==> config.mk <==
export PLATFORM = asap7
export DESIGN_NAME = pixel_layer_arbiter
export DESIGN_NICKNAME = d
export VERILOG_FILES = /design/src/rtl/pong_video_pkg.sv /design/src/rtl/flash_sequencer.sv /design/src/rtl/pixel_layer_arbiter.sv
export SDC_FILE = /design/constraint.sdc
export NUM_CORES = 1
export LEC_CHECK = 0
export ABC_CLOCK_PERIOD_IN_PS = 450
export BUFFER_PORTS_ARGS = -buffer_cell BUFx3_ASAP7_75t_R
export CORE_UTILIZATION = 45
export CORNER = TC
export DETAILED_ROUTE_END_ITERATION = 12
export GPL_ROUTABILITY_DRIVEN = 0
export PLACE_DENSITY = 0.89
export SETUP_SLACK_MARGIN = 30.0
export SLEW_MARGIN = 5
export SYNTH_ARGS = -nofsm -noshare
export SYNTH_HDL_FRONTEND = slang
export SYNTH_HIERARCHICAL = 1
export SYNTH_MINIMUM_KEEP_SIZE = 0
export SYNTH_SLANG_ARGS = --single-unit
==> constraint.sdc <==
# times in ps, capacitances in fF
create_clock -name clk -period 450 [get_ports clk]
set_clock_uncertainty 10 [all_clocks]
set_input_delay 45 -clock clk [delete_from_list [all_inputs] [get_ports clk]]
set_output_delay 45 -clock clk [all_outputs]
set_load 10 [all_outputs]
==> src/rtl/pong_video_pkg.sv <==
// Shared video types and constants for the pong pixel path.
// Pure declarations: no latency, no backpressure.
package pong_video_pkg;

  localparam int COLOR_W = 12;

  typedef logic [COLOR_W-1:0] rgb_t;

  typedef enum logic [1:0] {
    IDLE,
    FLASH_ON,
    FLASH_OFF
  } flash_state_t;

  localparam rgb_t RGB_BLACK = 12'h000;
  localparam rgb_t RGB_WHITE = 12'hFFF;

  // Counter width for a modulus n, never narrower than one bit.
  function automatic int cnt_w(input int n);
    return (n > 1) ? $clog2(n) : 1;
  endfunction

endpackage

==> src/rtl/flash_sequencer.sv <==
// Frame-counted background flash FSM (built only with PIXEL_ARB_FLASH_EN).
// Outputs registered, react one clock after tick/score; no backpressure.
module flash_sequencer
  import pong_video_pkg::*;
#(
  parameter int FLASH_FRAMES = 8,
  parameter int FLASH_COUNT  = 3
) (
  input  logic clk,
  input  logic reset,
  input  logic frame_tick,
  input  logic score_pulse,
  output logic flash_on,
  output logic flash_active
);

  localparam int FW = cnt_w(FLASH_FRAMES);
  localparam int PW = cnt_w(FLASH_COUNT);
  localparam logic [FW-1:0] FRAME_LAST = FW'(FLASH_FRAMES - 1);
  localparam logic [PW-1:0] PAIR_LAST  = PW'(FLASH_COUNT - 1);

  flash_state_t    r_state;
  logic [FW-1:0]   r_frame_cnt;
  logic [PW-1:0]   r_pair_cnt;
  logic            r_on;
  logic            r_active;

  // A score pulse always restarts the sequence, swallowing a coincident tick.
  always_ff @(posedge clk) begin
    if (reset) begin
      r_state     <= IDLE;
      r_frame_cnt <= '0;
      r_pair_cnt  <= '0;
      r_on        <= 1'b0;
      r_active    <= 1'b0;
    end else if (score_pulse) begin
      r_state     <= FLASH_ON;
      r_frame_cnt <= '0;
      r_pair_cnt  <= '0;
      r_on        <= 1'b1;
      r_active    <= 1'b1;
    end else begin
      case (r_state)
        FLASH_ON: begin
          if (frame_tick) begin
            if (r_frame_cnt == FRAME_LAST) begin
              r_state     <= FLASH_OFF;
              r_frame_cnt <= '0;
              r_on        <= 1'b0;
            end else begin
              r_frame_cnt <= r_frame_cnt + 1'b1;
            end
          end
        end
        FLASH_OFF: begin
          if (frame_tick) begin
            if (r_frame_cnt == FRAME_LAST) begin
              r_frame_cnt <= '0;
              if (r_pair_cnt == PAIR_LAST) begin
                r_state  <= IDLE;
                r_active <= 1'b0;
              end else begin
                r_pair_cnt <= r_pair_cnt + 1'b1;
                r_state    <= FLASH_ON;
                r_on       <= 1'b1;
              end
            end else begin
              r_frame_cnt <= r_frame_cnt + 1'b1;
            end
          end
        end
        default: begin
          r_state  <= IDLE;
          r_on     <= 1'b0;
          r_active <= 1'b0;
        end
      endcase
    end
  end

  assign flash_on     = r_on;
  assign flash_active = r_active;

endmodule

==> src/rtl/pixel_layer_arbiter.sv <==
// Fixed-priority pixel layer mux with optional score flash (PIXEL_ARB_FLASH_EN).
// Latency 2 clk from inputs to rgb/layer_sel; no backpressure, one pixel per cycle.
module pixel_layer_arbiter
  import pong_video_pkg::*;
#(
  parameter int NUM_LAYERS   = 4,
  parameter int COLOR_W      = pong_video_pkg::COLOR_W,
  parameter int FLASH_FRAMES = 8,
  parameter int FLASH_COUNT  = 3,
  localparam int SEL_W       = $clog2(NUM_LAYERS + 1)
) (
  input  logic                          clk,
  input  logic                          reset,
  input  logic                          video_on,
  input  logic                          frame_tick,
  input  logic [NUM_LAYERS-1:0]         layer_req,
  input  logic [NUM_LAYERS*COLOR_W-1:0] layer_rgb,
  input  logic [COLOR_W-1:0]            bg_rgb,
  input  logic [COLOR_W-1:0]            flash_rgb,
  input  logic                          score_pulse,
  output logic [COLOR_W-1:0]            rgb,
  output logic [SEL_W-1:0]              layer_sel,
  output logic                          flash_active
);

  localparam logic [SEL_W-1:0] SEL_BG = SEL_W'(NUM_LAYERS);

  logic [SEL_W-1:0]   w_win_sel;
  logic [COLOR_W-1:0] w_win_rgb;
  logic [COLOR_W-1:0] w_bg_rgb;
  logic               w_flash_on;

  logic               r_s1_vld;
  logic               r_s1_vid;
  logic [SEL_W-1:0]   r_s1_sel;
  logic [COLOR_W-1:0] r_s1_rgb;
  logic [COLOR_W-1:0] r_rgb;
  logic [SEL_W-1:0]   r_sel;

  // Walk from lowest priority up so the lowest requesting index wins.
  always_comb begin
    w_win_sel = SEL_BG;
    w_win_rgb = '0;
    for (int i = NUM_LAYERS - 1; i >= 0; i--) begin
      if (layer_req[i]) begin
        w_win_sel = SEL_W'(i);
        w_win_rgb = layer_rgb[i*COLOR_W +: COLOR_W];
      end
    end
  end

`ifdef PIXEL_ARB_FLASH_EN
  flash_sequencer #(
    .FLASH_FRAMES (FLASH_FRAMES),
    .FLASH_COUNT  (FLASH_COUNT)
  ) u_flash_sequencer (
    .clk          (clk),
    .reset        (reset),
    .frame_tick   (frame_tick),
    .score_pulse  (score_pulse),
    .flash_on     (w_flash_on),
    .flash_active (flash_active)
  );
`else
  // Flash inputs have no consumer in this build; fold them into a sink.
  logic w_unused_flash;
  assign w_unused_flash = ^{frame_tick, score_pulse, flash_rgb};
  assign w_flash_on     = 1'b0;
  assign flash_active   = 1'b0;
`endif

  assign w_bg_rgb = w_flash_on ? flash_rgb : bg_rgb;

  always_ff @(posedge clk) begin
    if (reset) begin
      r_s1_vld <= 1'b0;
      r_s1_vid <= 1'b0;
      r_s1_sel <= SEL_BG;
      r_s1_rgb <= '0;
    end else begin
      r_s1_vld <= 1'b1;
      r_s1_vid <= video_on;
      r_s1_sel <= w_win_sel;
      r_s1_rgb <= w_win_rgb;
    end
  end

  always_ff @(posedge clk) begin
    if (reset || !r_s1_vld) begin
      r_rgb <= '0;
      r_sel <= SEL_BG;
    end else begin
      r_sel <= r_s1_sel;
      if (!r_s1_vid)
        r_rgb <= '0;
      else if (r_s1_sel != SEL_BG)
        r_rgb <= r_s1_rgb;
      else
        r_rgb <= w_bg_rgb;
    end
  end

  assign rgb       = r_rgb;
  assign layer_sel = r_sel;

endmodule

* Yosys cells after proc, flatten, opt, wreduce, memory -nomap -nowiden *
Cells that the tools add are included.

operators by class
  bitwise logic cells = 1
  multiplexer cells = 10
  equality and inequality tests = 1
  reductions and logical operators = 5

operators with widths
  cell                                          count
  12-bit 2-to-1 mux                             5
  3-bit 2-to-1 mux                              4
  2-bit OR reduction                            2
  3-bit inequality test, second input constant  1
  3-bit OR reduction                            1
  1-bit logical NOT                             1
  1-bit logical OR                              1
  1-bit 2-to-1 mux                              1
  1-bit NOT                                     1

word-level totals
  output and inout bits = 16
  logic and storage cells = 25
  register bits = 32
  bits of input ports = 81

* Logic depth before layout (Yosys ltp) *
Gate-level depths: netlist (run 1).

  depth after elaboration = 4
  mapped depth = 4
  depth with buffers taken out = 3

* Worst setup path before layout (run 1) *
Ideal clock, no wire load.

  kind = reg2reg
  start = reg r_s1_sel[2]
  end = reg r_rgb[0] (netlist: rgb[0])
  cell stages (with the launch flop) = 5
  path slack = 260.9 ps
  library setup time = 20.1 ps
  buffers on the path = 1
  required time = 419.9 ps
  arrival time = 159.0 ps
  period minus slack after synthesis = 189.1 ps
  path through = DFFHQNx1 INVx1 AND3x1 BUFx2 OA211x2

on the way
  word-level cells in the longest chain between the ends = 2

RTL lines
  item                    line                       source
  from (decl)             pixel_layer_arbiter.sv:35  logic [SEL_W-1:0] r_s1_sel;
  from (signal assigned)  pixel_layer_arbiter.sv:83  r_s1_sel <= w_win_sel;
  3-bit inequality test   pixel_layer_arbiter.sv:96  else if (r_s1_sel != SEL_BG)
  12-bit 2-to-1 mux       pixel_layer_arbiter.sv:96
  to (signal assigned)    pixel_layer_arbiter.sv:97  r_rgb <= r_s1_rgb;
  to (signal assigned)    pixel_layer_arbiter.sv:99  r_rgb <= w_bg_rgb;
  to (decl)               pixel_layer_arbiter.sv:37  logic [COLOR_W-1:0] r_rgb;

Every way passes these cells.
A chain may end at the register's enable or synchronous reset.

* Worst setup path in the final report (run 1) *
  start = reg r_s1_sel[2]
  end = reg r_rgb[2] (netlist: rgb[2])

The elaborated chain is that of the path after synthesis.

==> metrics, run 1 <==
number of global-route vias before repair=1,743; Max FO, Critical Path=13; fraction of registers with async set/reset=0%; final setup fails=0; Final Hold Fails=0; Syn. warnings=32; # diodes=0; die width=8.98 µm; Sum Neg Setup Slack=0 ps; Fillers=278; depth of the most critical reg-to-reg path=3; cell chain of the critical path=INVx1 > AND3x1 > OA211x2; # DRC=0; full die area=80.6 µm²; setup ws final=222 ps; dominant synthesized flop cell=DFFHQNx1; CP arrival=256 ps; fmax=4.38 GHz; Area Growth Syn to Fin=36.3%; worst endpoint required time=478 ps; Setup CP Type=reg2reg; max-cap check violation count=0; multi-input logic area=9.72 µm²; TritonCTS clock tree=built; Tmin final=228 ps; clock transition at the registers of the reported paths=26 ps; Power Density=5830 mW/mm²; Seq. cell area=9.33 µm²; Clock Latency Late Sink=48 ps; Slew @ Worst Pin=95.5 ps; Post-Syn Area=21.9 µm²; I/O pin total=97; CP max-delay cell=DFFHQNx1; distinct cell type count of the synthesized netlist=20; TritonCTS buffer count=5; stages on the worst setup path=3; nets@finish=333; crit-path leading delay family=flip-flops; Clock H-tree levels=2; GRT Resource Usage Total=7.10%; DR iter-0 viols=47; dpl ws=220 ps; deepest clock path buffer count=2; VDD IR max=1.25 mV; Buf+Inv Stages, Crit Path=1; slew margin rel.=70.2%; DR WL/cell=1.44 µm; DP HPWL=367 µm; outcome=complete, no violations; core box area=46.7 µm²; # port buffers=81; via/cell ratio=5.52; via count=1,674; Largest stage delay, worst path=87 ps; Initial Utilization=46.9%; #FFs+latches synth=32; Setup crit start kind=register; Synth Instances=177; largest net degree at the start of global routing=16; commonest non-fill, non-tap cell in the layout=BUFx3; WL final=436 µm; share of cells above drive strength 1=53.8%; Post-DRT Antenna Nets=0; max-slew violations=0; clock sinks=32; Pre-antenna DRT Iters=4; Die Ht=8.98 µm; # rows=25; root buffer cell=BUFx2; unrepaired setup endpoints after global routing=no; syn_nets=258; average size of a mapped cell=0.124 µm²; Period Utilization, post-route=50.8%; GR Overflow Total=0; Hold/Removal Path Class=in2reg; Seq/Total Area, Yosys=42.6%; Leak=27.3 nW; most frequent cells in the layout=81 x BUFx3, 32 x DFFHQNx1, 29 x INVx1, 25 x AO21x1, 14 x AND2x2; first-pass GRT wire length=709 µm; element type at the critical path end=register; hold path depth=2
routing by layer:
| metal | vias to the layer above | global-route usage [%] | wire (µm) |
|---|---|---|---|
| M4 | 40 | 5.09 | 69 |
| M1 | 757 | - | - |
| M6 | 0 | 0 | 0 |
| M2 | 744 | 12.4 | 134 |
| M3 | 133 | 12.6 | 188 |
| M5 | 0 | 5.38 | 43 |
| M7 | - | 0 | 0 |
area by class of cell:
cell class,instances,area share [%]
multi-input cells,97,32.6
flip-flops and latches,32,31.3
repair buffers,82,24.0
inverters,33,5.03
well taps,50,4.89
clock buffers,8,2.10
tie cells,1,0.147
power breakdown:
part | internal (mW) | switching (mW)
Clock | 0.0196 | 0.0250
Sequential | 0.0878 | 0.00175
Combinational | 0.0231 | 0.0166
cell usage after synthesis (2+ instances only):
| cell type | n | area, µm² |
|---|---|---|
| DFFHQNx1 | 32 | 9.33 |
| INVx1 | 29 | 1.27 |
| AO21x1 | 25 | 2.19 |
| AND2x2 | 14 | 1.22 |
| OA211x2 | 13 | 1.52 |
| OR4x1 | 13 | 1.33 |
| AO32x1 | 12 | 1.40 |
| OA21x2 | 12 | 1.22 |
| BUFx3 | 6 | 0.525 |
| BUFx2 | 5 | 0.365 |
| INVx2 | 4 | 0.233 |
| NOR2x1 | 3 | 0.262 |
| BUFx6f | 2 | 0.292 |
per-stage QoR:
| stage | utilization, % | instance area, µm² | hold WS, ps | power (mW) | instances |
|---|---|---|---|---|---|
| CTS | 64.0 | 29.8 | 5.48 | 0.175 | 303 |
| floorplan | - | 21.9 | 41.0 | 0.118 | 177 |
| global route | 64.0 | 29.8 | 3.31 | 0.179 | 303 |
| finish | 64.0 | 29.8 | 7.51 | 0.174 | 303 |
| detailed placement | 62.5 | 29.1 | 50.2 | 0.133 | 294 |
| global placement | 62.5 | 29.1 | 50.3 | 0.132 | 294 |
cells by family after synthesis:
| logic type | synth area share [%] |
|---|---|
| and+or+nand+nor | 15.5 |
| other | 0.200 |
| buffers and inverters | 12.8 |
| DFF | 42.6 |
| AOI/OAI and AO/OA | 28.9 |
state kept, by name, summed over array words and instances, names as in the netlist:
signal and count:
r_s1_sel 3, r_s1_rgb 12, r_s1_vid 1, rgb 12, r_s1_vld 1, layer_sel 3
path summary, 6_finish.rpt:
| kind | start | end | slack (ps) |
|---|---|---|---|
| setup / recovery | r_s1_sel[2] | rgb[2] | 222 |
| hold / removal | layer_rgb[10] | r_s1_rgb[10] | 8 |
| setup reg to reg | r_s1_sel[2] | rgb[2] | 222 |
| hold reg to reg | r_s1_sel[1] | layer_sel[1] | 44 |
what timing repair did:
action | CTS | global route
resized for setup | 0 | 0
hold buffers | 1 | 0
hold endpoints to repair | 1 | 0
setup buffers | 0 | 0
worst reg2reg max path, stage by stage, from the launching register on:
cell and delay (ps):
DFFHQNx1 87, INVx1 27, AND3x1 54, OA211x2 40
(Power assumes the default switching activity.)
==> inputs of run 2 (changes only) <==
--- a/config.mk
+++ b/config.mk
@@ -5,13 +5,14 @@
 export SDC_FILE = /design/constraint.sdc
 export NUM_CORES = 1
 export LEC_CHECK = 0
-export ABC_CLOCK_PERIOD_IN_PS = 450
+export ABC_AREA = 1
+export ABC_CLOCK_PERIOD_IN_PS = 200
 export BUFFER_PORTS_ARGS = -buffer_cell BUFx3_ASAP7_75t_R
-export CORE_UTILIZATION = 45
+export CORE_UTILIZATION = 44
 export CORNER = TC
 export DETAILED_ROUTE_END_ITERATION = 12
 export GPL_ROUTABILITY_DRIVEN = 0
-export PLACE_DENSITY = 0.89
+export PLACE_DENSITY = 0.87
 export SETUP_SLACK_MARGIN = 30.0
 export SLEW_MARGIN = 5
 export SYNTH_ARGS = -nofsm -noshare
==> constraint.sdc (replaced) <==
# times in ps, capacitances in fF
create_clock -name clk -period 200 [get_ports clk]
set_clock_uncertainty 10 [all_clocks]
set_input_delay 20 -clock clk [delete_from_list [all_inputs] [get_ports clk]]
set_output_delay 20 -clock clk [all_outputs]
set_load 10 [all_outputs]
==> run 2 against run 1 <==
Combinational power rose to 3.6 times the previous value; synthesized cell count up 37%; design area up 40%; maximum frequency up 28%; die area up 22%; clock-buffer cell count shrank 1; synthesized area rose by 26%; via count increased by 40%; total power grew to 2.6 times the previous value; core utilization increased by 3.6 points; global-route usage is 0.93 points higher; critical path depth rose by 1.
==> metrics, run 2 <==
fmax=5.62 GHz; Tmin final=178 ps; distinct cell type count of the synthesized netlist=21; Hold/Removal Path Class=in2reg; hold path depth=5; internal power=0.311 mW; GRT Resource Usage Total=8.03%; Seq/Total Area, Yosys=33.9%; first-pass GRT wire length=1020 µm; VDD IR max=2.57 mV; Max FO, Critical Path=6; Synth Instances=243; final instance area=41.7 µm²; Sw Pwr=0.133 mW; Die Ht=9.91 µm; number of global-route vias before repair=2,440; I/O pin total=97; share of cells above drive strength 1=44.1%; TritonCTS buffer count=5; Power Density=10,700 mW/mm²; WL final=593 µm; Setup Buffers After CTS=0; Final Hold Fails=0; Clock Latency Late Sink=50 ps; max-cap check violation count=0; Setup crit start kind=register; Initial Utilization=44.6%; clock sinks=32; nets@finish=469; Area Growth Syn to Fin=51.3%; core box area=61.7 µm²; Leak=37.7 nW; Syn. warnings=32; top cell type's share of synthesized area=33.9%; most common cell in the netlist=INVx1; # diodes=0; average size of a mapped cell=0.113 µm²; clock power share=23.0%; Period Utilization, post-route=88.9%; depth of the most critical reg-to-reg path=4; worst endpoint required time=226 ps; CP arrival=203 ps; Post-DRT Antenna Nets=0; die width=9.91 µm; full die area=98.3 µm²; Fillers=298; root buffer cell=BUFx2; Clock H-tree levels=2; GR Overflow Total=0; outcome=complete, no violations; # DRC=0; via/cell ratio=5.27; share of power burned in registers=45.3%; # rows=29; final setup fails=0; most frequent cells after synthesis=57 x INVx1, 37 x OAI21x1, 32 x DFFHQNx1; largest cells by area after synthesis=DFFHQNx1 34%, OAI21x1 16%, AOI21x1 10%, INVx1 9.0%, NOR2x1 8.3%; commonest non-fill, non-tap cell in the layout=BUFx2; DR WL/cell=1.33 µm; combinational power share=31.7%; slew margin rel.=70.5%; unrepaired setup endpoints after global routing=yes; Post-Syn Area=27.6 µm²; max-slew violations=0; Yosys top cell by area=DFFHQNx1; dominant synthesized flop cell=DFFHQNx1; element type at the critical path end=register; Net Sw Frac=30.0%; clock transition at the registers of the reported paths=29 ps; Sum Neg Setup Slack=0 ps; DP HPWL=427 µm; DR iter-0 viols=45; Setup CP Type=reg2reg; syn_nets=324; most frequent cells in the layout=72 x BUFx2, 68 x BUFx3, 57 x INVx1, 37 x OAI21x1, 31 x DFFHQNx1; #FFs+latches synth=32; Hold WS=2.04 ps; fraction of registers with async set/reset=0%; via count=2,351; Final Core Density=67.5%; deepest clock path buffer count=2; largest net degree at the start of global routing=27; Slew @ Worst Pin=94.3 ps; Pre-antenna DRT Iters=3; Placed Area=34.9 µm²; # port buffers=81; TritonCTS clock tree=built
## run 2: cell count changes in the layout (fill, tap and decap cells not counted), moves of 14 or more
cell	delta
BUFx2	+64
NOR2x1	+22
AO21x1	-25
OR3x1	+14
NAND2x1	+24
AOI21x1	+24
OAI21x1	+37
INVx1	+28
BUFx6f	+18
## run 2: timing repair
action,in CTS,in global routing
gates cloned,3,0
hold endpoints to repair,30,2
gates resized for setup,35,2
hold buffers,65,2
endpoints found under the setup margin,27,28
pin swaps,2,1
## run 2: cells by family after synthesis
family          share of synthesized area (%)
buf+inv                                  16.5
simple gates                             23.3
compound gates                           26.2
other cells                             0.159
flops                                    33.9
## run 2: layer usage
layer  wire [µm]  part of all wire, %  global-route usage (%)
M4            55                  9.3                    3.23
M2           201                   34                    15.2
M6             0                    0                       0
M3           284                   48                    16.0
M7             0                    0                       0
M5            51                  8.6                    5.00
## run 2: stage by stage
step	total power, mW	instances	setup WS, ps
after floorplan	0.287	243	26.8
after global placement	0.320	369	25.2
after detailed placement	0.321	369	23.3
after CTS	0.443	444	23.1
after global routing	0.458	446	16.8
final	0.444	446	22.2
## run 2: path summary, 6_finish.rpt
path            endpoint          from  slack [ps]
min reg2reg       rgb[2]   r_s1_rgb[2]          46
min          r_s1_rgb[0]  layer_rgb[0]           2
max               rgb[4]   r_s1_sel[0]          22
max reg2reg       rgb[4]   r_s1_sel[0]          22
## run 2: power by group through the flow
stage / registers, mW / clock network [mW] / logic [mW]
global placement: 0.208 / 0 / 0.111
CTS: 0.201 / 0.103 / 0.140
floorplan: 0.208 / 0 / 0.0797
global route: 0.201 / 0.108 / 0.148
detailed placement: 0.208 / 0 / 0.113
finish: 0.201 / 0.102 / 0.141
## run 2: area by class of cell
| type | instances | area (µm²) | share of cell area (%) |
|---|---|---|---|
| clock buffers | 7 | 0.598 | 1.43 |
| inverters | 59 | 2.61 | 6.26 |
| multi-input cells | 136 | 13.9 | 33.4 |
| flip-flops and latches | 32 | 9.35 | 22.4 |
| well taps | 58 | 1.69 | 4.06 |
| tie cells | 1 | 0.0437 | 0.105 |
| repair buffers | 153 | 13.5 | 32.3 |
## run 2: critical path, stage by stage, from the launching register on
cell and delay [ps]:
DFFHQNx1 67, NAND2x2 31, BUFx6f 28, OAI21x1 12
AOI21x1 12
